This run uses the ASAP7 PDK with modified .lib files. The gates' delay, capacitance and power values were changed, so the results differ from those of the original ASAP7. The other PDK files (.lef, .gds, wire RC) are unchanged.

## src/rtl/mult_unit_if.sv

```systemverilog
// mult_unit_if: controller-to-multiplier handshake and result bus
interface mult_unit_if #(parameter int WIDTH = 32);
    logic             multstart;
    logic             multsgn;
    logic [WIDTH-1:0] srca;
    logic [WIDTH-1:0] srcb;
    logic             lohi;
    logic [WIDTH-1:0] multresult;
    logic [WIDTH-1:0] hi;
    logic [WIDTH-1:0] lo;
    logic             busy;
    logic             done;
    modport master (output multstart, multsgn, srca, srcb, lohi,
                    input  multresult, hi, lo, busy, done);
    modport slave  (input  multstart, multsgn, srca, srcb, lohi,
                    output multresult, hi, lo, busy, done);
endinterface

```

## src/rtl/mult_unit.sv

```systemverilog
// mult_unit: iterative shift-add signed/unsigned multiplier with HI/LO result registers
module mult_unit #(parameter int WIDTH = 32) (
    input logic        clk,
    input logic        reset,
    mult_unit_if.slave m
);
    localparam int CW = $clog2(WIDTH);
    typedef enum logic [1:0] {IDLE, RUN, FIX, DONE} state_t;
    state_t             state;
    logic [2*WIDTH-1:0] acc;
    logic [2*WIDTH-1:0] mcand;
    logic [WIDTH-1:0]   mplier;
    logic [CW-1:0]      cnt;
    logic               neg;
    logic [WIDTH-1:0]   ma;
    logic [WIDTH-1:0]   mb;
    // operand magnitudes; the most negative value maps to its unsigned magnitude
    always_comb begin
        ma = (m.multsgn && m.srca[WIDTH-1]) ? -m.srca : m.srca;
        mb = (m.multsgn && m.srcb[WIDTH-1]) ? -m.srcb : m.srcb;
    end
    assign m.multresult = m.lohi ? m.hi : m.lo;
    // control FSM and datapath: one multiplier bit per RUN cycle, sign fix, commit
    always_ff @(posedge clk or posedge reset) begin
        if (reset) begin
            state  <= IDLE;
            acc    <= '0;
            mcand  <= '0;
            mplier <= '0;
            cnt    <= '0;
            neg    <= 1'b0;
            m.hi   <= '0;
            m.lo   <= '0;
            m.busy <= 1'b0;
            m.done <= 1'b0;
        end else begin
            case (state)
                IDLE, DONE: begin
                    m.done <= 1'b0;
                    if (m.multstart) begin
                        state  <= RUN;
                        mcand  <= {{WIDTH{1'b0}}, ma};
                        mplier <= mb;
                        neg    <= m.multsgn & (m.srca[WIDTH-1] ^ m.srcb[WIDTH-1]);
                        acc    <= '0;
                        cnt    <= '0;
                        m.busy <= 1'b1;
                    end else begin
                        state <= IDLE;
                    end
                end
                RUN: begin
                    if (mplier[0]) acc <= acc + mcand;
                    mcand  <= mcand << 1;
                    mplier <= mplier >> 1;
                    cnt    <= cnt + 1'b1;
                    if (cnt == CW'(WIDTH - 1)) state <= FIX;
                end
                FIX: begin
                    {m.hi, m.lo} <= neg ? -acc : acc;
                    m.done <= 1'b1;
                    m.busy <= 1'b0;
                    state  <= DONE;
                end
                default: state <= IDLE;
            endcase
        end
    end
endmodule

```

## src/flat_wrapper.sv

```systemverilog
// flat-port wrapper written by rule: the top's interface ports become plain ports
module mult_unit_flat 
#(parameter int WIDTH = 32)
  (clk, reset, m_multstart, m_multsgn, m_srca, m_srcb, m_lohi, m_multresult, m_hi, m_lo, m_busy, m_done);
  mult_unit_if #(.WIDTH(WIDTH)) m_i ();
  input logic clk;
  input logic reset;
  input wire logic [$bits(m_i.multstart)-1:0] m_multstart;
  input wire logic [$bits(m_i.multsgn)-1:0] m_multsgn;
  input wire logic [$bits(m_i.srca)-1:0] m_srca;
  input wire logic [$bits(m_i.srcb)-1:0] m_srcb;
  input wire logic [$bits(m_i.lohi)-1:0] m_lohi;
  output wire logic [$bits(m_i.multresult)-1:0] m_multresult;
  output wire logic [$bits(m_i.hi)-1:0] m_hi;
  output wire logic [$bits(m_i.lo)-1:0] m_lo;
  output wire logic [$bits(m_i.busy)-1:0] m_busy;
  output wire logic [$bits(m_i.done)-1:0] m_done;
  assign m_i.multstart = m_multstart;
  assign m_i.multsgn = m_multsgn;
  assign m_i.srca = m_srca;
  assign m_i.srcb = m_srcb;
  assign m_i.lohi = m_lohi;
  assign m_multresult = m_i.multresult;
  assign m_hi = m_i.hi;
  assign m_lo = m_i.lo;
  assign m_busy = m_i.busy;
  assign m_done = m_i.done;
  mult_unit #(.WIDTH(WIDTH)) u_core (.clk(clk), .reset(reset), .m(m_i));
endmodule
```

## config.mk

```make
export PLATFORM = asap7
export DESIGN_NAME = mult_unit_flat
export DESIGN_NICKNAME = d
export VERILOG_FILES = /design/src/rtl/mult_unit_if.sv /design/src/rtl/mult_unit.sv /design/src/flat_wrapper.sv
export SDC_FILE = /design/constraint.sdc
export NUM_CORES = 1
export LEC_CHECK = 0
export ABC_AREA = 1
export BUFFER_PORTS_ARGS = -buffer_cell BUFx2_ASAP7_75t_R
export CAP_MARGIN = 10
export CORE_AREA = 1.5 1.5 31.9 32.1
export CORNER = TC
export CTS_BUF_LIST = BUFx4_ASAP7_75t_R
export CTS_CLUSTER_DIAMETER = 50
export CTS_CLUSTER_SIZE = 16
export DETAILED_ROUTE_END_ITERATION = 7
export DIE_AREA = 0 0 33.4 33.6
export SYNTH_ARGS = -nofsm -noshare
export SYNTH_HDL_FRONTEND = slang
export SYNTH_SLANG_ARGS = --single-unit
export TC_NLDM_LIB_FILES = /design/modified/asap7sc7p5t_AO_RVT_TT_nldm_211120.lib /design/modified/asap7sc7p5t_INVBUF_RVT_TT_nldm_220122.lib /design/modified/asap7sc7p5t_OA_RVT_TT_nldm_211120.lib /design/modified/asap7sc7p5t_SIMPLE_RVT_TT_nldm_211120.lib /design/modified/asap7sc7p5t_SEQ_RVT_TT_nldm_220123.lib
export TNS_END_PERCENT = 30
```

## constraint.sdc

```tcl
# times in ps, capacitances in fF
create_clock -name clk -period 770 [get_ports clk]
set_input_delay 0 -clock clk [delete_from_list [all_inputs] [get_ports clk]]
set_output_delay 0 -clock clk [all_outputs]
set_load 2 [all_outputs]
```

## asap7_excerpts/config.mk

```make
# Some lines of asap7/config.mk
# A value set with ?= is a default, which the design's own settings replace.
export DONT_USE_CELLS          = *x1p*_ASAP7* *xp*_ASAP7*
export DONT_USE_CELLS          += SDF* ICG*
export PLACE_DENSITY ?= 0.60
export MIN_ROUTING_LAYER       ?= M2
export MIN_CLK_ROUTING_LAYER   ?= M4
export MAX_ROUTING_LAYER       ?= M7
```

## asap7_excerpts/tech.lef

```lef
# Some lines of asap7/lef/asap7_tech_1x_201209.lef
LAYER M1
  TYPE ROUTING ;
  DIRECTION VERTICAL ;
  PITCH 0.036 ;
  WIDTH 0.018 ;
END M1
LAYER M2
  TYPE ROUTING ;
  DIRECTION HORIZONTAL ;
  WIDTH 0.018 ;
  PITCH 0.045 0.036 ;
END M2
LAYER M3
  TYPE ROUTING ;
  DIRECTION VERTICAL ;
  PITCH 0.036 ;
  WIDTH 0.018 ;
END M3
LAYER M4
  TYPE ROUTING ;
  DIRECTION HORIZONTAL ;
  PITCH 0.048 ;
  WIDTH 0.024 ;
END M4
LAYER M5
  TYPE ROUTING ;
  DIRECTION VERTICAL ;
  PITCH 0.048 ;
  WIDTH 0.024 ;
END M5
LAYER M6
  TYPE ROUTING ;
  DIRECTION HORIZONTAL ;
  PITCH 0.064 ;
  WIDTH 0.032 ;
END M6
LAYER M7
  TYPE ROUTING ;
  DIRECTION VERTICAL ;
  PITCH 0.064 ;
  WIDTH 0.032 ;
  TYPE ROUTING ;
  DIRECTION VERTICAL ;
END M7
# Some lines of asap7/lef/asap7sc7p5t_28_R_1x_220121a.lef
SITE asap7sc7p5t
  CLASS CORE ;
  SIZE 0.054 BY 0.270 ;
END asap7sc7p5t
```

## asap7_excerpts/setRC.tcl

```tcl
# Some lines of asap7/setRC.tcl
# Resistance in kohm and capacitance in fF, per um of wire. Final timing uses extracted values instead.
set_layer_rc -layer M2 -resistance 4.62311E-02 -capacitance 1.84542E-01
set_layer_rc -layer M3 -resistance 3.63251E-02 -capacitance 1.53955E-01
set_layer_rc -layer M4 -resistance 2.03083E-02 -capacitance 1.89434E-01
set_layer_rc -layer M5 -resistance 1.93005E-02 -capacitance 1.71593E-01
set_layer_rc -layer M6 -resistance 1.18619E-02 -capacitance 1.76146E-01
set_layer_rc -layer M7 -resistance 1.25311E-02 -capacitance 1.47030E-01
set_wire_rc -signal -resistance 3.23151E-02 -capacitance 1.73323E-01
set_wire_rc -clock -resistance 5.13971E-02 -capacitance 1.44549E-01
```

## asap7_excerpts/modified/cells.lib

```liberty
/* modified .lib (not the original values) */
/* Excerpt of the modified library that the flow read. Cells: for some kinds of gate, the type with
   the most total area after synthesis of run 1. It also covers part of the worst setup path after
   layout of run 1. Some of that path's arcs have their delay table, with only the index points near
   the path's slews and loads. Of an arc's conditions, only those that set its delay on the path are
   kept. Further tables are examples, with their first few index points only. All files have the
   units and conditions of the first. Other cells, attributes and tables are omitted. */
/* /design/modified/asap7sc7p5t_AO_RVT_TT_nldm_211120.lib (modified) */
library (asap7sc7p5t_AO_RVT_TT_nldm_211120) {
  delay_model : table_lookup;
  capacitive_load_unit (1,ff);
  leakage_power_unit : "1pW";
  time_unit : "1ps";
  voltage_unit : "1V";
  nom_voltage : 0.7;
  lu_table_template (delay_template_7x7_x1) {
    variable_1 : input_net_transition;
    variable_2 : total_output_net_capacitance;
  }
  cell (AO21x1_ASAP7_75t_R) {
    area : 0.08748;
    pin (Y) {
      direction : output;
      function : "(A1 * A2) + (B)";
      timing () {
        related_pin : "A1";
        timing_sense : positive_unate;
        timing_type : combinational;
        cell_rise (delay_template_7x7_x1) {
          index_1 ("80, 160");
          index_2 ("0.72, 1.44, 2.88");
          values ( \
            "21.306, 23.9718, 28.7506", \
            "26.0667, 28.8718, 33.7158" \
          );
        }
      }
    }
    pin (A1) {
      direction : input;
      capacitance : 0.383657;
    }
    pin (A2) {
      direction : input;
      capacitance : 0.393314;
    }
    pin (B) {
      direction : input;
      capacitance : 0.393809;
    }
  }
  cell (AOI21x1_ASAP7_75t_R) {
    area : 0.11664;
    leakage_power () {
      value : 144.733;
    }
    pin (Y) {
      direction : output;
      function : "(!A1 * !B) + (!A2 * !B)";
    }
    pin (A1) {
      direction : input;
      capacitance : 0.767639;
    }
    pin (A2) {
      direction : input;
      capacitance : 0.664669;
    }
    pin (B) {
      direction : input;
      capacitance : 0.782715;
    }
  }
}
/* /design/modified/asap7sc7p5t_INVBUF_RVT_TT_nldm_220122.lib (modified) */
library (asap7sc7p5t_INVBUF_RVT_TT_nldm_211120) {
  lu_table_template (delay_template_7x7_x1) {
    variable_1 : input_net_transition;
    variable_2 : total_output_net_capacitance;
  }
  cell (BUFx2_ASAP7_75t_R) {
    area : 0.0729;
    leakage_power () {
      value : 203.275;
    }
    pin (Y) {
      direction : output;
      function : "A";
    }
    pin (A) {
      direction : input;
      capacitance : 0.470166;
    }
  }
  cell (BUFx3_ASAP7_75t_R) {
    area : 0.08748;
    pin (Y) {
      direction : output;
      function : "A";
      timing () {
        related_pin : "A";
        timing_sense : positive_unate;
        timing_type : combinational;
        cell_rise (delay_template_7x7_x1) {
          index_1 ("10, 20, 40");
          index_2 ("23.04, 46.08, 92.16");
          values ( \
            "41.3319, 68.2063, 121.847", \
            "44.1129, 70.9902, 124.625", \
            "48.9093, 75.6582, 129.32" \
          );
        }
      }
    }
    pin (A) {
      direction : input;
      capacitance : 0.554039;
    }
  }
  cell (INVx1_ASAP7_75t_R) {
    area : 0.04374;
    leakage_power () {
      value : 101.806;
    }
    pin (Y) {
      direction : output;
      function : "!A";
    }
    pin (A) {
      direction : input;
      capacitance : 0.619928;
    }
  }
  cell (INVx2_ASAP7_75t_R) {
    area : 0.05832;
    pin (Y) {
      direction : output;
      function : "!A";
      timing () {
        related_pin : "A";
        timing_sense : negative_unate;
        timing_type : combinational;
        cell_rise (delay_template_7x7_x1) {
          index_1 ("40, 80, 160, 320");
          index_2 ("1.44, 2.88, 5.76, 11.52, 23.04, 46.08");
          values ( \
            "15.4637, 20.8868, 28.9236, 41.1842, 64.6665, 111.883", \
            "20.8259, 28.3323, 39.6243, 56.0238, 80.5772, 127.781", \
            "28.1078, 38.4648, 54.3535, 77.0452, 109.936, 159.894", \
            "38.2393, 52.5479, 74.1215, 105.961, 151.332, 218.011" \
          );
        }
      }
    }
    pin (A) {
      direction : input;
      capacitance : 1.19281;
    }
  }
}
/* /design/modified/asap7sc7p5t_OA_RVT_TT_nldm_211120.lib (modified) */
library (asap7sc7p5t_OA_RVT_TT_nldm_211120) {
  lu_table_template (delay_template_7x7_x1) {
    variable_1 : input_net_transition;
    variable_2 : total_output_net_capacitance;
  }
  cell (OA21x2_ASAP7_75t_R) {
    area : 0.10206;
    pin (Y) {
      direction : output;
      function : "(A1 * B) + (A2 * B)";
      timing () {
        related_pin : "B";
        timing_sense : positive_unate;
        timing_type : combinational;
        when : "(A1 * !A2)";
        cell_rise (delay_template_7x7_x1) {
          index_1 ("5, 10");
          index_2 ("1.44, 2.88, 5.76");
          values ( \
            "20.9211, 24.4517, 30.5757", \
            "22.0259, 25.5548, 31.6921" \
          );
        }
      }
    }
    pin (A1) {
      direction : input;
      capacitance : 0.382732;
    }
    pin (A2) {
      direction : input;
      capacitance : 0.403575;
    }
    pin (B) {
      direction : input;
      capacitance : 0.395131;
    }
  }
  cell (OAI21x1_ASAP7_75t_R) {
    area : 0.11664;
    leakage_power () {
      value : 332.001;
    }
    pin (Y) {
      direction : output;
      function : "(!A1 * !A2) + (!B)";
    }
    pin (A1) {
      direction : input;
      capacitance : 0.767556;
    }
    pin (A2) {
      direction : input;
      capacitance : 0.657223;
    }
    pin (B) {
      direction : input;
      capacitance : 0.862976;
    }
  }
}
/* /design/modified/asap7sc7p5t_SIMPLE_RVT_TT_nldm_211120.lib (modified) */
library (asap7sc7p5t_SIMPLE_RVT_TT_nldm_211120) {
  lu_table_template (delay_template_7x7_x1) {
    variable_1 : input_net_transition;
    variable_2 : total_output_net_capacitance;
  }
  power_lut_template (power_template_7x7_x1) {
    variable_1 : input_transition_time;
    variable_2 : total_output_net_capacitance;
  }
  cell (AND2x4_ASAP7_75t_R) {
    area : 0.1458;
    pin (Y) {
      direction : output;
      function : "(A * B)";
      timing () {
        related_pin : "A";
        timing_sense : positive_unate;
        timing_type : combinational;
        cell_fall (delay_template_7x7_x1) {
          index_1 ("40, 80, 160, 320");
          index_2 ("46.08, 92.16, 184.32");
          values ( \
            "58.9549, 91.3062, 155.856", \
            "67.7522, 100.025, 164.573", \
            "80.2056, 112.608, 177.034", \
            "97.8482, 130.126, 194.75" \
          );
        }
      }
    }
    pin (A) {
      direction : input;
      capacitance : 0.859169;
    }
    pin (B) {
      direction : input;
      capacitance : 0.82859;
    }
  }
  cell (AND3x1_ASAP7_75t_R) {
    area : 0.08748;
    leakage_power () {
      value : 134.011;
    }
    pin (Y) {
      direction : output;
      function : "(A * B * C)";
    }
    pin (A) {
      direction : input;
      capacitance : 0.495394;
    }
    pin (B) {
      direction : input;
      capacitance : 0.464533;
    }
    pin (C) {
      direction : input;
      capacitance : 0.463924;
    }
  }
  cell (MAJx2_ASAP7_75t_R) {
    area : 0.13122;
    leakage_power () {
      value : 395.248;
    }
    pin (Y) {
      direction : output;
      function : "(A * B) + (A * C) + (B * C)";
      timing () {
        related_pin : "A";
        timing_sense : positive_unate;
        timing_type : combinational;
        cell_rise (delay_template_7x7_x1) {
          index_1 ("5, 10");
          index_2 ("1.44, 2.88, 5.76");
          values ( \
            "18.3175, 21.5678, 27.0867", \
            "19.5644, 22.8083, 28.3269" \
          );
        }
      }
    }
    pin (A) {
      direction : input;
      capacitance : 0.567737;
    }
    pin (B) {
      direction : input;
      capacitance : 1.07132;
    }
    pin (C) {
      direction : input;
      capacitance : 0.91106;
    }
  }
  cell (NAND2x1_ASAP7_75t_R) {
    area : 0.08748;
    leakage_power () {
      value : 167.873;
    }
    pin (Y) {
      direction : output;
      function : "(!A) + (!B)";
      timing () {
        related_pin : "B";
        timing_sense : negative_unate;
        timing_type : combinational;
        cell_fall (delay_template_7x7_x1) {
          index_1 ("80, 160");
          index_2 ("1.44, 2.88, 5.76");
          values ( \
            "14.7577, 20.7141, 29.7053", \
            "18.3682, 26.541, 38.8525" \
          );
        }
      }
      internal_power () {
        related_pin : "B";
        rise_power (power_template_7x7_x1) {
          index_1 ("5, 10, 20");
          index_2 ("0.72, 1.44, 2.88");
          values ( \
            "0.261758, 0.272171, 0.280604", \
            "0.25146, 0.259619, 0.269055", \
            "0.241273, 0.247481, 0.256883" \
          );
        }
      }
    }
    pin (A) {
      direction : input;
      capacitance : 0.930772;
    }
    pin (B) {
      direction : input;
      capacitance : 0.930911;
    }
  }
  cell (NOR2x1_ASAP7_75t_R) {
    area : 0.08748;
    leakage_power () {
      value : 100.937;
    }
    pin (Y) {
      direction : output;
      function : "(!A * !B)";
      internal_power () {
        related_pin : "B";
        rise_power (power_template_7x7_x1) {
          index_1 ("5, 10");
          index_2 ("0.72, 1.44");
          values ( \
            "0.2258, 0.230225", \
            "0.218641, 0.225451" \
          );
        }
      }
    }
    pin (A) {
      direction : input;
      capacitance : 0.851156;
    }
    pin (B) {
      direction : input;
      capacitance : 0.864603;
    }
  }
  cell (NOR2x2_ASAP7_75t_R) {
    area : 0.1458;
    pin (Y) {
      direction : output;
      function : "(!A * !B)";
      timing () {
        related_pin : "B";
        timing_sense : negative_unate;
        timing_type : combinational;
        cell_fall (delay_template_7x7_x1) {
          index_1 ("80, 160");
          index_2 ("11.52, 23.04, 46.08");
          values ( \
            "38.621, 55.2482, 84.8752", \
            "52.2945, 74.4223, 107.525" \
          );
        }
      }
    }
    pin (A) {
      direction : input;
      capacitance : 1.64117;
    }
    pin (B) {
      direction : input;
      capacitance : 1.74321;
    }
  }
  cell (OR3x1_ASAP7_75t_R) {
    area : 0.08748;
    leakage_power () {
      value : 159.046;
    }
    pin (Y) {
      direction : output;
      function : "(A) + (B) + (C)";
      timing () {
        related_pin : "A";
        timing_sense : positive_unate;
        timing_type : combinational;
        cell_rise (delay_template_7x7_x1) {
          index_1 ("5, 10, 20");
          index_2 ("0.72, 1.44, 2.88");
          values ( \
            "14.9013, 18.3288, 24.8424", \
            "16.778, 20.1991, 26.723", \
            "19.998, 23.4274, 29.9584" \
          );
        }
      }
    }
    pin (A) {
      direction : input;
      capacitance : 0.591509;
    }
    pin (B) {
      direction : input;
      capacitance : 0.553062;
    }
    pin (C) {
      direction : input;
      capacitance : 0.553348;
    }
  }
  cell (TIEHIx1_ASAP7_75t_R) {
    area : 0.04374;
    leakage_power () {
      value : 1.33279;
    }
    pin (H) {
      direction : output;
      function : "1";
    }
  }
  cell (XOR2x2_ASAP7_75t_R) {
    area : 0.16038;
    leakage_power () {
      value : 296.726;
    }
    pin (Y) {
      direction : output;
      function : "(A * !B) + (!A * B)";
      timing () {
        related_pin : "A";
        timing_sense : positive_unate;
        timing_type : combinational;
        when : "!B";
        cell_rise (delay_template_7x7_x1) {
          index_1 ("5, 10");
          index_2 ("1.44, 2.88, 5.76");
          values ( \
            "24.1892, 28.2916, 35.3224", \
            "25.4559, 29.5555, 36.5862" \
          );
        }
      }
    }
    pin (A) {
      direction : input;
      capacitance : 0.856378;
    }
    pin (B) {
      direction : input;
      capacitance : 0.903989;
    }
  }
}
/* /design/modified/asap7sc7p5t_SEQ_RVT_TT_nldm_220123.lib (modified) */
library (asap7sc7p5t_SEQ_RVT_TT_nldm_220123) {
  lu_table_template (delay_template_7x7) {
    variable_1 : input_net_transition;
    variable_2 : total_output_net_capacitance;
  }
  power_lut_template (passive_power_template_7x1) {
    variable_1 : input_transition_time;
  }
  cell (DFFASRHQNx1_ASAP7_75t_R) {
    area : 0.37908;
    leakage_power () {
      value : 409.748;
    }
    pin (QN) {
      direction : output;
      function : "IQN";
      timing () {
        related_pin : "CLK";
        timing_sense : non_unate;
        timing_type : rising_edge;
        cell_fall (delay_template_7x7) {
          index_1 ("20, 40, 80");
          index_2 ("11.52, 23.04");
          values ( \
            "71.9305, 97.9091", \
            "75.7408, 101.699", \
            "81.2536, 107.219" \
          );
        }
      }
    }
    pin (CLK) {
      direction : input;
      capacitance : 0.439754;
      internal_power () {
        when : "(!D * !RESETN * !SETN * !QN)";
        rise_power (passive_power_template_7x1) {
          index_1 ("5, 10, 20");
          values ( \
            "0.240313, 0.237697, 0.233305" \
          );
        }
      }
    }
    pin (D) {
      direction : input;
      capacitance : 0.533595;
    }
    pin (RESETN) {
      direction : input;
      capacitance : 0.7028;
    }
    pin (SETN) {
      direction : input;
      capacitance : 1.02548;
    }
    ff (IQN,IQNN) {
      clear : "!SETN";
      clocked_on : "CLK";
      next_state : "!D";
      preset : "!RESETN";
    }
  }
}
```

(results with the modified .lib)
## Word level (Yosys, flattened, before mapping)

Index checks and enable logic that the tools add are counted.

| storage, ports and cells | value |
|---|---|
| flip-flop bits (word level) | 234 |
| output and inout bits | 98 |

| operators by class | value |
|---|---|
| bitwise logic cells | 2 |
| mux-type cells | 19 |
| eq/ne operators | 7 |
| add/subtract/negate cells | 5 |
| reduce and logical (&&, ||, !) cells | 10 |

Operators with widths:

| operator | count |
|---|---|
| 64-bit 2-to-1 mux | 4 |
| 64-bit case mux with 2 select lines | 2 |
| 32-bit 2-to-1 mux | 4 |
| 64-bit adder | 1 |
| 32-bit negator | 2 |
| 64-bit negator | 1 |
| 32-bit case mux with 2 select lines | 1 |
| 5-bit case mux with 2 select lines | 1 |
| 2-bit case mux with 3 select lines | 1 |
| 2-bit AND reduction | 3 |
| 5-bit by 1-bit adder with 5-bit output, second input constant | 1 |
| 5-bit equality test, second input constant | 1 |
| 5-bit 2-to-1 mux | 1 |
| 2-bit equality test, second input constant | 2 |
| 2-bit by 1-bit inequality test with 1-bit output, second input constant | 2 |
| 1-bit case mux with 2 select lines | 2 |
| 2-bit nonzero test | 2 |
| 3-bit AND reduction | 1 |
| 2-bit by 1-bit equality test with 1-bit output, second input constant | 1 |
| 1-bit logical AND | 2 |
| 2-bit zero test | 1 |
| 1-bit 2-to-1 mux | 2 |
| 2-bit 2-to-1 mux | 1 |
| 2-bit inequality test, second input constant | 1 |
| other kinds (3) | 3 |

## Logic depth before layout (Yosys ltp)

Gate-level depths: netlist of run 1.

| logic depth | value |
|---|---|
| depth after elaboration | 4 |
| depth in mapped cells | 15 |

## Worst setup path after synthesis of run 1

No wires, ideal clock.

| timing | value |
|---|---|
| kind | register -> register |
| start point | reg u_core.acc[1] |
| end point | reg u_core.acc[56] |
| cell stages (with the launch flop) | 13 |
| arrival | 224.5 ps |
| setup slack | 533.4 ps |
| library setup time | 12.1 ps |
| path buffers | 1 |
| cell sequence | DFFASRHQNx1 -> INVx2 -> FAx1 -> AOI21x1 -> AOI21x1 -> NOR2x2 -> OAI21x1 -> AOI21x1 -> NAND2x2 -> NAND2x1 -> AOI21x1 -> AO21x1 -> BUFx6f |

| between the ends | value |
|---|---|
| word-level cells in the longest chain between the ends | 3 |

RTL lines:

| element | line | RTL |
|---|---|---|
| from (decl) | mult_unit.sv:10 | `logic [2*WIDTH-1:0] acc;` |
| from (signal assigned) | mult_unit.sv:53 | `if (mplier[0]) acc <= acc + mcand;` |
| 64-bit adder | mult_unit.sv:53 |  |
| 64-bit 2-to-1 mux | mult_unit.sv:53 |  |
| 64-bit case mux with 2 select lines | mult_unit.sv:37 | `case (state)` |

No other way between the ends. The select of a mux whose other input is x is not followed.
A chain may end at the register's enable or synchronous reset.

## Final worst setup path of run 1

| timing | value |
|---|---|
| start point | reg u_core.state[1] |
| end point | reg u_core.acc[0] |

| between the ends | value |
|---|---|
| word-level cells in the longest chain between the ends | 4 |

RTL lines:

| element | line | RTL |
|---|---|---|
| from (decl) | mult_unit.sv:9 | `state_t state;` |
| from (signal assigned) | mult_unit.sv:26 | `state <= IDLE;` |
| from (signal assigned) | mult_unit.sv:41 | `state <= RUN;` |
| from (signal assigned) | mult_unit.sv:49 | `state <= IDLE;` |
| 2-bit equality test / 2-bit zero test (equally long branches) | mult_unit.sv:37 |  |
| 2-bit OR reduction | mult_unit.sv:37 |  |
| 2-bit inequality test (no source line) / 2-bit nonzero test (equally long branches) | - |  |
| 3-bit AND reduction (no source line) | - |  |

Several ways; a longest one is shown, not always the timed one.

## Cells and area after synthesis of run 1, for the excerpt's cell types

Instances and area:

| cell type | count | total area (um^2) |
|---|---|---|
| DFFASRHQNx1 | 234 | 88.705 |
| NAND2x1 | 508 | 44.440 |
| NOR2x1 | 356 | 31.143 |
| AOI21x1 | 247 | 28.810 |
| OAI21x1 | 228 | 26.594 |
| AO21x1 | 260 | 22.745 |
| INVx1 | 421 | 18.415 |
| BUFx2 | 216 | 15.746 |
| NOR2x2 | 76 | 11.081 |
| XOR2x2 | 43 | 6.896 |
| AND3x1 | 55 | 4.811 |
| OA21x2 | 44 | 4.491 |
| INVx2 | 48 | 2.799 |
| BUFx3 | 16 | 1.400 |
| OR3x1 | 12 | 1.050 |
| AND2x4 | 6 | 0.875 |
| MAJx2 | 2 | 0.262 |
| TIEHIx1 | 1 | 0.044 |
| other types (28) | 409 | 55.725 |
| all cells | 3182 | 366.031 |

## Slew, load and delay along the final worst setup path of run 1

Extracted parasitics: loads include the wires, and delays are computed at the effective capacitance, not at the whole load.

| start of the path | value |
|---|---|
| kind | register -> register |
| clock arrival at the launching flip-flop | 84.9 ps |

Arc by arc:

| cell type | arc | edges | wire delay to the input (ps) | slew at the input (ps) | fanout | output load (fF) | arc delay (ps) |
|---|---|---|---|---|---|---|---|
| DFFASRHQNx1 | CLK -> QN | rise -> fall | 0.0 | 26.2 | 36 | 17.89 | 84.6 |
| AND2x4 | A -> Y | fall -> fall | 1.7 | 97.8 | 93 | 61.66 | 51.8 |
| INVx2 | A -> Y | fall -> rise | 38.5 | 158.3 | 1 | 0.58 | 21.8 |
| BUFx3 | A -> Y | rise -> rise | 0.0 | 27.1 | 41 | 36.32 | 54.3 |
| NAND2x1 | B -> Y | rise -> fall | 11.7 | 112.5 | 3 | 2.89 | 23.0 |
| NOR2x2 | B -> Y | fall -> rise | 0.2 | 29.2 | 37 | 25.65 | 43.2 |
| NOR2x2 | B -> Y | rise -> fall | 14.9 | 109.9 | 46 | 44.63 | 60.5 |
| INVx2 | A -> Y | fall -> rise | 6.7 | 163.7 | 17 | 18.55 | 95.9 |
| AO21x1 | A1 -> Y | rise -> rise | 1.1 | 129.3 | 1 | 0.46 | 23.2 |
| OA21x2 | B -> Y | rise -> rise | 0.0 | 8.6 | 1 | 0.76 | 20.0 |

| end of the path | value |
|---|---|
| arrival | 638.3 ps |
| data required time | 846.7 ps |
| setup slack | 208.4 ps |

(results with the modified .lib)
==> impl_results.md, run 1 <==
* WL/cell at roughly 2.4 um
* Clock tree root driver cell: BUFx4_ASAP7_75t_R
* Crit path arrival time at 638 ps
* Die height at approximately 34 um
* TritonCTS clock tree: done
* Sort of element at the end of the critical path: flop
* Avg Synthesized Cell Area at approximately 0.12 sq um
* Syn Inst Count at around 3200
* Antenna Diode Count at 0
* Via count of the first global-routing pass at about 24000
* Largest net degree at the start of global routing at approximately 100
* Total Routing Usage GR at under 10%
* Final Skew at ~10 ps
* Leading cell types by total area after synthesis: DFFASRHQNx1_ASAP7_75t_R, NAND2x1_ASAP7_75t_R, NOR2x1_ASAP7_75t_R
* Number of slew-limit violations in the final report at 0
* Synth top area share at between 20% and 30%
* Mean number of vias per cell at roughly 6.9
* Required @ worst endpoint at 847 ps
* Fmax achieved at 1780 MHz
* Layout net count at between 3000 and 4000
* Worst hold path type: input port to flop
* Port-buffer cells at ~170
* Dpl cell area at roughly 370 sq um
* Post-Route Setup TNS at 0 ps
* Synthesis-to-finish area growth at 9.13%
* Overall routed net length at roughly 9.3 mm
* Clk pin slew, worst setup/hold paths at about 30 ps
* Power density over the cells at 7180 nW/um^2
* Clock Sinks at 234
* Startpoint-to-endpoint class of the critical path: flop to flop
* List of most frequent post-synthesis cells: NAND2x1_ASAP7_75t_R, INVx1_ASAP7_75t_R, NOR2x1_ASAP7_75t_R, AO21x1_ASAP7_75t_R, AOI21x1_ASAP7_75t_R
* Total number of yosys warnings at 1
* Total routed wire length on the M2 layer at between 4 and 5 mm
* Slowest cell delay on critical path at 96 ps
* Post-detail-place hpwl at roughly 7.6 mm
* Max Cap Violations at 0
* Cell accounting for the most synthesized area: DFFASRHQNx1_ASAP7_75t_R
* CTS buffer count at 18
* Highest ir drop seen on vdd at around 2700 uV
* Routed via count at approximately 27000
* Postcts setup bufs at 0
* Core region area at a little over 900 sq um
* Die width at 33.4 um
* Post-synthesis sequential area ratio at about 24%
* Register cell area after layout at 88.7 sq um
* Async set-or-reset flop fraction in the synthesized netlist at 100%
* # resized after CTS at 0
* Max transition margin at 16.7%
* Most frequent cell after synthesis: NAND2x1_ASAP7_75t_R
* Hold_buf cts at about 330
* Highest net fanout along the worst path at 93
* Total instance count after detailed placement at around 3600
* Die ar. at 1120 sq um
* Final non-filler cell total at between 3000 and 4000
* Critical path cell sequence: AND2x4 -> INVx2 -> BUFx3 -> NAND2x1 -> NOR2x2 -> NOR2x2 -> INVx2 -> AO21x1 -> OA21x2
* Number of top-level pins at 167
* Pwr Total at between 2 and 3 mW
* Initial Utilization at between 30% and 40%
* Insertion delay to the later sink of the worst-skew pair at 90 ps
* Outcome: finished clean
* Cell area after technology mapping at about 370 sq um
* Sort of element at the start of the critical path: flop
* Critical path's slowest cell: INVx2_ASAP7_75t_R
* Slew at the pin closest to its max-slew limit at 266 ps
* DR WL M3 at 4.31 mm
* LEAKAGE at about 450 nW
* Fraction of the cycle the final worst path needs at roughly 73%
* Number of placement rows at around 110
* Post-synth cell types at 46
* Count of state elements after synthesis at 234
* Layout Cell Area excl Fill at approximately 400 sq um
* Number of endpoints failing setup at the final stage at 0
* Residual DRC at 0
* M4 Wirelength at around 840 um
* Htree depth at 1
* Number of nets with antenna violations after routing at 0
* Overall overflow remaining after global route at 0
* Fill cell count at around 5000
* Share of layout cells above drive strength 1 at approximately a quarter
* Drt first-iter violations at around 400
* Unrepaired setup endpoints after global routing: no
* Multi-input combinational cell area at about 230 sq um
* Count of TritonRoute iterations in the first routing pass at 4
* Clock period minus final worst setup slack at roughly 560 ps
* CTS Buffer Depth at 3
* First-pass GRT wire length at 13.9 mm
* Prevailing post-synth register cell: DFFASRHQNx1_ASAP7_75t_R
* Placer's final routability congestion estimate at 0.591
* Total count of hold-check failures in the final report at 0
[critical path: cells and delay by family (launching register included)]
family | cells | cell delay (ps)
AND/OR/NAND/NOR | 4 | 179
buffers and inverters | 3 | 172
AO/OA/AOI/OAI | 2 | 43
flip-flops | 1 | 85
[final timing paths]
| path | startpoint | endpoint | slack (ps) | depth (start not counted) |
|---|---|---|---|---|
| worst max-delay path | u_core.state[1] | u_core.acc[0] | 208 | 9 |
| worst min-delay path | m_srca[2] | u_core.mcand[2] | 6 | 8 |
| worst max register to register | u_core.state[1] | u_core.acc[0] | 208 | 9 |
| worst min register to register | u_core.mplier[3] | u_core.mplier[3] | 36 | 1 |
| max in group asynchronous | reset | u_core.mplier[28] | 676 | 6 |
| min in group asynchronous | reset | u_core.acc[42] | 8 | 6 |
[state kept, by name (all words and copies together), names as in the netlist]
name	count
u_core.cnt	5
u_core.mplier	32
u_core.neg	1
u_core.m.hi	32
u_core.m.lo	32
u_core.state	2
u_core.m.busy	1
u_core.m.done	1
u_core.mcand	64
u_core.acc	64
[report_power, final]
| group | internal (mW) | switching [mW] | leakage [nW] |
|---|---|---|---|
| clock | 0.0446 | 0.113 | 3.56 |
| combinational | 0.997 | 1.08 | 395 |
| sequential | 0.448 | 0.184 | 52.9 |
| total | 1.49 | 1.38 | 451 |
[placed cells by master (no fill, tap or decap), types with 15 or more instances in the layout]
cell and instances:
NAND2x1_ASAP7_75t_R 508, BUFx2_ASAP7_75t_R 494, INVx1_ASAP7_75t_R 419, NOR2x1_ASAP7_75t_R 356
AO21x1_ASAP7_75t_R 259, AOI21x1_ASAP7_75t_R 247, DFFASRHQNx1_ASAP7_75t_R 234, TIEHIx1_ASAP7_75t_R 234
OAI21x1_ASAP7_75t_R 228, NOR2x2_ASAP7_75t_R 76, NAND2x2_ASAP7_75t_R 71, AND3x1_ASAP7_75t_R 55
AND2x2_ASAP7_75t_R 54, INVx2_ASAP7_75t_R 50, OA21x2_ASAP7_75t_R 44, XOR2x2_ASAP7_75t_R 43
AO32x1_ASAP7_75t_R 37, NAND3x1_ASAP7_75t_R 36, OAI22x1_ASAP7_75t_R 29, NOR3x1_ASAP7_75t_R 23
BUFx4_ASAP7_75t_R 18, AO22x1_ASAP7_75t_R 16, INVx3_ASAP7_75t_R 15, AOI211x1_ASAP7_75t_R 15
[final cells by class]
class                           instances  area share [%]
Tie cell                              234            2.56
Sequential cell                       234            22.2
Inverter                              490            5.73
Timing Repair Buffer                  504            9.26
Clock buffer                           18           0.460
Clock inverter                          2          0.0402
Tap cell                              281            2.05
Multi-Input combinational cell       2178            57.7
[through the flow]
stage	worst slack, ps	hold WS, ps	utilization (%)
after global routing	182	0.180	43.5
final	208	5.90	43.5
after floorplan	120	5.43	-
after detailed placement	207	27.1	40.7
after global placement	211	26.9	40.7
after CTS	208	0.00638	43.5
[logic make-up (layout without fill, tap and decap cells)]
logic type | after synthesis | after routing | share of synthesized area [%]
compound gates | 880 | 880 | 26.4
xor+xnor | 67 | 67 | 3.00
fa+ha+maj | 3 | 3 | 0.127
buf+inv | 769 | 1014 | 12.8
flops | 234 | 234 | 24.2
other cells | 1 | 234 | 0.0119
simple gates | 1228 | 1228 | 33.4
[layer usage]
| layer | track usage, % | vias to the layer above | share of wire, % |
|---|---|---|---|
| M7 | 0 | - | 0 |
| M6 | 0 | 0 | 0 |
| M5 | 0.851 | 2 | 1.3 |
| M4 | 1.93 | 71 | 9.0 |
| M3 | 18.9 | 1350 | 46 |
| M2 | 25.8 | 15300 | 43 |
| M1 | - | 10700 | - |
Power figures use the tool's default switching activity.
==> inputs of run 2 (changes only) <==
Settings changed: ABC_AREA 1 to 0, CORE_AREA 1.5 1.5 31.9 32.1 to 1.5 1.5 29.9 30.1, DIE_AREA 0 0 33.4 33.6 to 0 0 31.4 31.6.
Clock period 770 ps to 515 ps, I/O delays scaled along.
(results with the modified .lib)
==> run 2 against run 1 <==
  * Synthesized cell count shrank 21%
  * Maximum frequency up 24%
  * Combinational power is 81% higher
  * Wire length decreased by 12%
  * Die area is 12% lower
==> impl_results.md, run 2 <==
* TritonCTS clock tree: done
* Startpoint-to-endpoint class of the critical path: flop to flop
* Crit path arrival time at around 530 ps
* Hold_buf cts at 262
* Fraction of the cycle the final worst path needs at 87.8%
* Synthesis-to-finish area growth at 7.76%
* Placer's final routability congestion estimate at 0.618
* Commonest cells after routing, fill and taps aside: BUFx2_ASAP7_75t_R, AO21x1_ASAP7_75t_R, DFFASRHQNx1_ASAP7_75t_R, TIEHIx1_ASAP7_75t_R, OA21x2_ASAP7_75t_R
* Clock period minus final worst setup slack at 452 ps
* Async set-or-reset flop fraction in the synthesized netlist at between 90% and 100%
* Overall overflow remaining after global route at 0
* Multi-input combinational cell area at 196 sq um
* WL/cell at approximately 2.6 um
* Number of placement rows at 105
* Fill cell count at around 4000
* Cell family contributing the most delay on the critical path: compound AO/OA/AOI/OAI gates
* Critical path's slowest cell: OR5x1_ASAP7_75t_R
* LEAKAGE at 398 nW
* Number of slew-limit violations in the final report at 0
* Register cell area after layout at ~89 sq um
* Post-synthesis sequential area ratio at around 28%
* Commonest non-fill, non-tap cell in the layout: BUFx2_ASAP7_75t_R
* Total Routing Usage GR at a little under a tenth
* Worst Setup SP: u_core.acc[1]
* # resized after CTS at 0
* CTS Buffer Depth at 3
* Highest ir drop seen on vdd at approximately 5300 uV
* Number of nets with antenna violations after routing at 0
* Initial Utilization at approximately two fifths
* Highest net fanout along the worst path at 8
* Post-synth cell types at 39
* Cell accounting for the most synthesized area: DFFASRHQNx1_ASAP7_75t_R
* Drt first-iter violations at about 630
* Core region area at ~800 sq um
* Power density over the cells at about 15000 nW/um^2
* Antenna Diode Count at 0
* Prevailing post-synth register cell: DFFASRHQNx1_ASAP7_75t_R
* List of most frequent post-synthesis cells: BUFx2_ASAP7_75t_R, AO21x1_ASAP7_75t_R, DFFASRHQNx1_ASAP7_75t_R, OA21x2_ASAP7_75t_R, INVx1_ASAP7_75t_R
* CTS buffer count at 18
* Die height at about 32 um
* Count of state elements after synthesis at between 200 and 250
* Largest registers in the final layout: u_core.acc x64, u_core.mcand x64
* Synth top area share at 27.7%
* Postcts setup bufs at 0
* Largest net degree at the start of global routing at 88
* Clk pin slew, worst setup/hold paths at about 29 ps
* Post-detail-place hpwl at 6.10 mm
* Max transition margin at about 1.2%
* Number of endpoints failing setup at the final stage at 0
* Clock tree root driver cell: BUFx4_ASAP7_75t_R
* First-pass GRT wire length at roughly 12 mm
* Avg Synthesized Cell Area at 0.127 sq um
* Post-Route Setup TNS at 0 ps
* Outcome: finished clean
* Fmax achieved at about 2200 MHz
* Overall routed net length at between 8 and 9 mm
* Cell area after technology mapping at 320 sq um
* Unrepaired setup endpoints after global routing: no
* Total number of yosys warnings at 1
* Via count of the first global-routing pass at approximately 21000
* Total count of hold-check failures in the final report at 0
* Sort of element at the end of the critical path: flop
* Worst hold path type: input port to flop
* Port-buffer cells at about 170
* Worst reg2reg path startpoint: u_core.acc[1]
* Leading cell types by total area after synthesis: DFFASRHQNx1_ASAP7_75t_R, BUFx2_ASAP7_75t_R, AO21x1_ASAP7_75t_R
* Layout net count at roughly 2900
* Insertion delay to the later sink of the worst-skew pair at around 87 ps
* R2r setup slk at roughly 63 ps
* Util after Layout at between 40% and 50%
* Final Skew at 8.34 ps
* Slowest cell delay on critical path at 65 ps
* Number of top-level pins at approximately 170
* Residual DRC at 0
* Clock Sinks at 234
* Most frequent cell after synthesis: BUFx2_ASAP7_75t_R
* Max Cap Violations at 0
* Share of layout cells above drive strength 1 at 41.4%
* Count of TritonRoute iterations in the first routing pass at 4
* Required @ worst endpoint at 590 ps
* Sort of element at the start of the critical path: flop
* Mean number of vias per cell at 7.99
* Routed via count at roughly 25000
* Slew at the pin closest to its max-slew limit at 316 ps
* Syn Inst Count at between 2000 and 3000
* Die ar. at around 1000 sq um
* Htree depth at 1
* Most prevalent standard cell on the critical path: OA211x2_ASAP7_75t_R
* Critical path buffer and inverter count at 1
* Launch instance of the worst min-delay path: m_srca[21]
* Die width at ~31 um
* Critical path cell sequence: INVx1 -> FAx1 -> OA211x2 -> OR5x1 -> OA211x2 -> OA211x2 -> OA221x2 -> OA21x2 -> OA21x2 -> XNOR2x2 -> AO221x1
[run 2: area by class of cell]
type / instances / area share, %
multi-input cells: 1753 / 56.9
flip-flops and latches: 234 / 25.7
repair buffers: 450 / 9.67
tie cells: 234 / 2.97
well taps: 263 / 2.22
inverters: 146 / 1.87
clock buffers: 19 / 0.562
clock inverters: 1 / 0.0296
[run 2: final timing paths]
check	end	depth (start not counted)
setup reg to reg	u_core.acc[48]	11
hold reg to reg	u_core.mplier[22]	1
setup / recovery	u_core.acc[48]	11
hold / removal	u_core.mcand[21]	6
min in group asynchronous	u_core.acc[31]	6
max in group asynchronous	u_core.acc[17]	6
[run 2: through the flow]
step	cells	instance area [sq um]	hold slack, ps	power, mW	setup WS [ps]
3_5_place_dp	2817	324	28.0	4.80	67.6
2_1_floorplan	2758	330	19.1	4.67	70.9
6_report	3100	345	6.59	5.21	62.7
5_1_grt	3100	345	1.41	5.40	51.8
3_3_place_gp	2817	324	28.1	4.77	71.8
4_1_cts	3099	345	0.108	5.18	64.0
[run 2: cells by family (layout without fill, tap and decap cells)]
| logic type | after synthesis | after routing | synth area share (%) |
|---|---|---|---|
| buffers and inverters | 537 | 616 | 10.9 |
| XOR/XNOR | 249 | 249 | 12.5 |
| adder cells (fa/ha/maj) | 36 | 36 | 1.50 |
| AND/OR/NAND/NOR | 687 | 687 | 19.9 |
| flip-flops | 234 | 234 | 27.7 |
| AO/OA/AOI/OAI | 781 | 781 | 27.5 |
| other | 1 | 234 | 0.0137 |
[run 2: power by group]
part,switching [mW],total (mW),internal [mW]
Clock,0.166,0.235,0.0695
Combinational,1.50,3.77,2.27
Sequential,0.445,1.20,0.758
Total,2.11,5.21,3.10
[run 2: routing by layer]
metal  up-vias  track usage [%]  wire length (um)
M1        8983                -                 -
M2       14100             24.2              3400
M3        1542             18.2              3760
M4          98             2.54               887
M5           0             1.16               132
M6           0                0                 0
M7           -                0                 0
[run 2: worst reg2reg max path, stage by stage (launching register included)]
cell                     delay [ps]
DFFASRHQNx1_ASAP7_75t_R          54
INVx1_ASAP7_75t_R                25
FAx1_ASAP7_75t_R                 28
OA211x2_ASAP7_75t_R              45
OR5x1_ASAP7_75t_R                65
OA211x2_ASAP7_75t_R              41
OA211x2_ASAP7_75t_R              38
OA221x2_ASAP7_75t_R              38
OA21x2_ASAP7_75t_R               33
OA21x2_ASAP7_75t_R               27
XNOR2x2_ASAP7_75t_R              29
AO221x1_ASAP7_75t_R              21
==> inputs of run 3 (changes only) <==
Settings changed: ABC_AREA 0 to 1, CORE_AREA 1.5 1.5 29.9 30.1 to 1.5 1.5 31.9 32.1, DIE_AREA 0 0 31.4 31.6 to 0 0 33.4 33.6.
(results with the modified .lib)
==> run 3 against run 2 <==
  * Non-clock buffer count is 54 higher
  * Sequential share of layout area is 3.5 points lower
  * Design area is 16% higher
  * First-iteration DRC count is 24% lower
  * Utilization is 0.67 points higher
  * Global-route usage is 0.37 points higher
  * Via count is 11% higher
  * Largest cell class unchanged
==> impl_results.md, run 3 (synthesized netlist as in run 1, its figures left out) <==
* Final Skew at between 9 and 10 ps
* Setup slack after placement at ~130 ps
* Sort of element at the end of the critical path: flop
* CTS buffer count at 18
* Dpl cell area at about 370 sq um
* Count of TritonRoute iterations in the first routing pass at 6
* R2r setup slk at approximately 100 ps
* Largest net degree at the start of global routing at between 90 and 100
* Fraction of the cycle the final worst path needs at 80.5%
* Slew at the pin closest to its max-slew limit at 307 ps
* Clk pin slew, worst setup/hold paths at approximately 30 ps
* Routed via count at ~27000
* Fmax achieved at about 2400 MHz
* LEAKAGE at 453 nW
* Highest net fanout along the worst path at 40
* Critical path cell sequence: AND2x4 -> INVx2 -> BUFx3 -> AO21x2 -> INVx3 -> OAI22x1 -> BUFx2 -> BUFx2 -> BUFx2
* Cell family contributing the most delay on the critical path: buffers and inverters
* First-pass GRT wire length at 14.0 mm
* Required @ worst endpoint at 594 ps
* Number of nets with antenna violations after routing at 0
* Clock Sinks at approximately 230
* Number of placement rows at approximately 110
* Max transition margin at under 10%
* Via count of the first global-routing pass at between 20000 and 25000
* Commonest cells after routing, fill and taps aside: NAND2x1_ASAP7_75t_R, BUFx2_ASAP7_75t_R, INVx1_ASAP7_75t_R
* Synthesis-to-finish area growth at 9.23%
* WL/cell at around 2.4 um
* Initial Utilization at between 30 and 40%
* Total Routing Usage GR at 9.84%
* Port-buffer cells at ~170
* Drt first-iter violations at 477
* Overall overflow remaining after global route at 0
* Unrepaired setup endpoints after global routing: no
* Outcome: finished clean
* Layout Cell Area excl Fill at around 400 sq um
* Die ar. at about 1100 sq um
* Antenna Diode Count at 0
* Commonest non-fill, non-tap cell in the layout: NAND2x1_ASAP7_75t_R
* Smallest setup slack after layout at between 100 and 150 ps
* Most prevalent standard cell on the critical path: BUFx2_ASAP7_75t_R
* Core region area at between 900 and 1000 sq um
* Util after Layout at between 40% and 50%
* Residual DRC at 0
* Critical path buffer and inverter count at 6
* Highest ir drop seen on vdd at slightly below 4000 uV
* Critical path's slowest cell: DFFASRHQNx1_ASAP7_75t_R
* Mean number of vias per cell at between 6 and 7
* Max Cap Violations at 0
* Clock period minus final worst setup slack at between 400 and 500 ps
* Power density over the cells at approximately 11000 nW/um^2
* Crit path arrival time at 494 ps
* TritonCTS clock tree: done
* Post-detail-place hpwl at around 7.5 mm
* Worst hold path type: input port to flop
* Sort of element at the start of the critical path: flop
* Die height at between 30 and 40 um
* Slowest cell delay on critical path at 87 ps
* Insertion delay to the later sink of the worst-skew pair at about 92 ps
* Placer's final routability congestion estimate at roughly 0.65
* Total count of hold-check failures in the final report at 0
* Largest registers in the final layout: u_core.acc x64, u_core.mcand x64
* Share of layout cells above drive strength 1 at roughly a quarter
* Post-Route Setup TNS at 0 ps
* CTS Buffer Depth at 3
* Overall routed net length at between 9 and 10 mm
* Die width at between 30 and 40 um
* Htree depth at 1
* Number of slew-limit violations in the final report at 0
* Clock tree root driver cell: BUFx4_ASAP7_75t_R
* Number of top-level pins at 167
* Number of endpoints failing setup at the final stage at 0
* Startpoint-to-endpoint class of the critical path: flop to flop
* Layout net count at about 3700
==> run 3: changes by cell type in the layout (fill, tap and decap cells not counted), moves of 76 or more <==
| cell | delta |
|---|---|
| XOR2x2_ASAP7_75t_R | -78 |
| AND2x2_ASAP7_75t_R | -91 |
| OAI21x1_ASAP7_75t_R | +106 |
| NAND2x1_ASAP7_75t_R | +378 |
| OA21x2_ASAP7_75t_R | -106 |
| NOR2x1_ASAP7_75t_R | +307 |
| AOI21x1_ASAP7_75t_R | +213 |
| NOR2x2_ASAP7_75t_R | +76 |
| XNOR2x2_ASAP7_75t_R | -118 |
| INVx1_ASAP7_75t_R | +274 |
==> run 3: cell type report <==
cell class / count / area (sq um)
Tie cell: 234 / 10.2
Sequential cell: 234 / 88.7
Multi-Input combinational cell: 2178 / 230
Clock buffer: 19 / 1.94
Timing Repair Buffer: 504 / 37.3
Fill cell: 5021 / 518
Inverter: 490 / 22.9
Tap cell: 281 / 8.19
Clock inverter: 1 / 0.102
==> run 3: tightest hold or removal path, stage by stage <==
cell	delay, ps
BUFx2_ASAP7_75t_R	11
BUFx2_ASAP7_75t_R	13
BUFx2_ASAP7_75t_R	13
BUFx2_ASAP7_75t_R	16
OAI21x1_ASAP7_75t_R	8
BUFx2_ASAP7_75t_R	14
AO21x1_ASAP7_75t_R	14
BUFx2_ASAP7_75t_R	15
==> run 3: repair_timing <==
action                                 CTS  global route
setup buffers                            0             0
setup endpoints to repair                0             0
endpoints found under the hold margin  168             2
hold buffers                           324             2
==> run 3: through the flow <==
step	power (mW)	std cells	hold slack [ps]
floorplan	3.67	3415	5.43
global placement	3.84	3595	26.7
detailed placement	3.85	3595	25.8
CTS	4.28	3939	0.204
global route	4.47	3941	0.105
finish	4.28	3941	3.71
==> run 3: worst paths after layout <==
check | to | start | cells past startpoint
max | u_core.mplier[31] | u_core.state[1] | 9
min | u_core.mplier[28] | m_srcb[28] | 8
max reg2reg | u_core.mplier[31] | u_core.state[1] | 9
min reg2reg | u_core.mplier[3] | u_core.mplier[3] | 1
max in group asynchronous | u_core.mplier[21] | reset | 8
min in group asynchronous | u_core.mcand[47] | reset | 8
==> run 3: metal layers <==
metal	track usage [%]	routed length [um]
M2	25.3	3960
M3	19.3	4380
M4	2.22	854
M5	1.06	159
M6	0	3
M7	0	0
==> run 3: report_power, final <==
part           internal, mW  switching (mW)  total [mW]
sequential            0.670           0.269       0.939
combinational          1.49            1.61        3.10
clock                0.0695           0.173       0.243
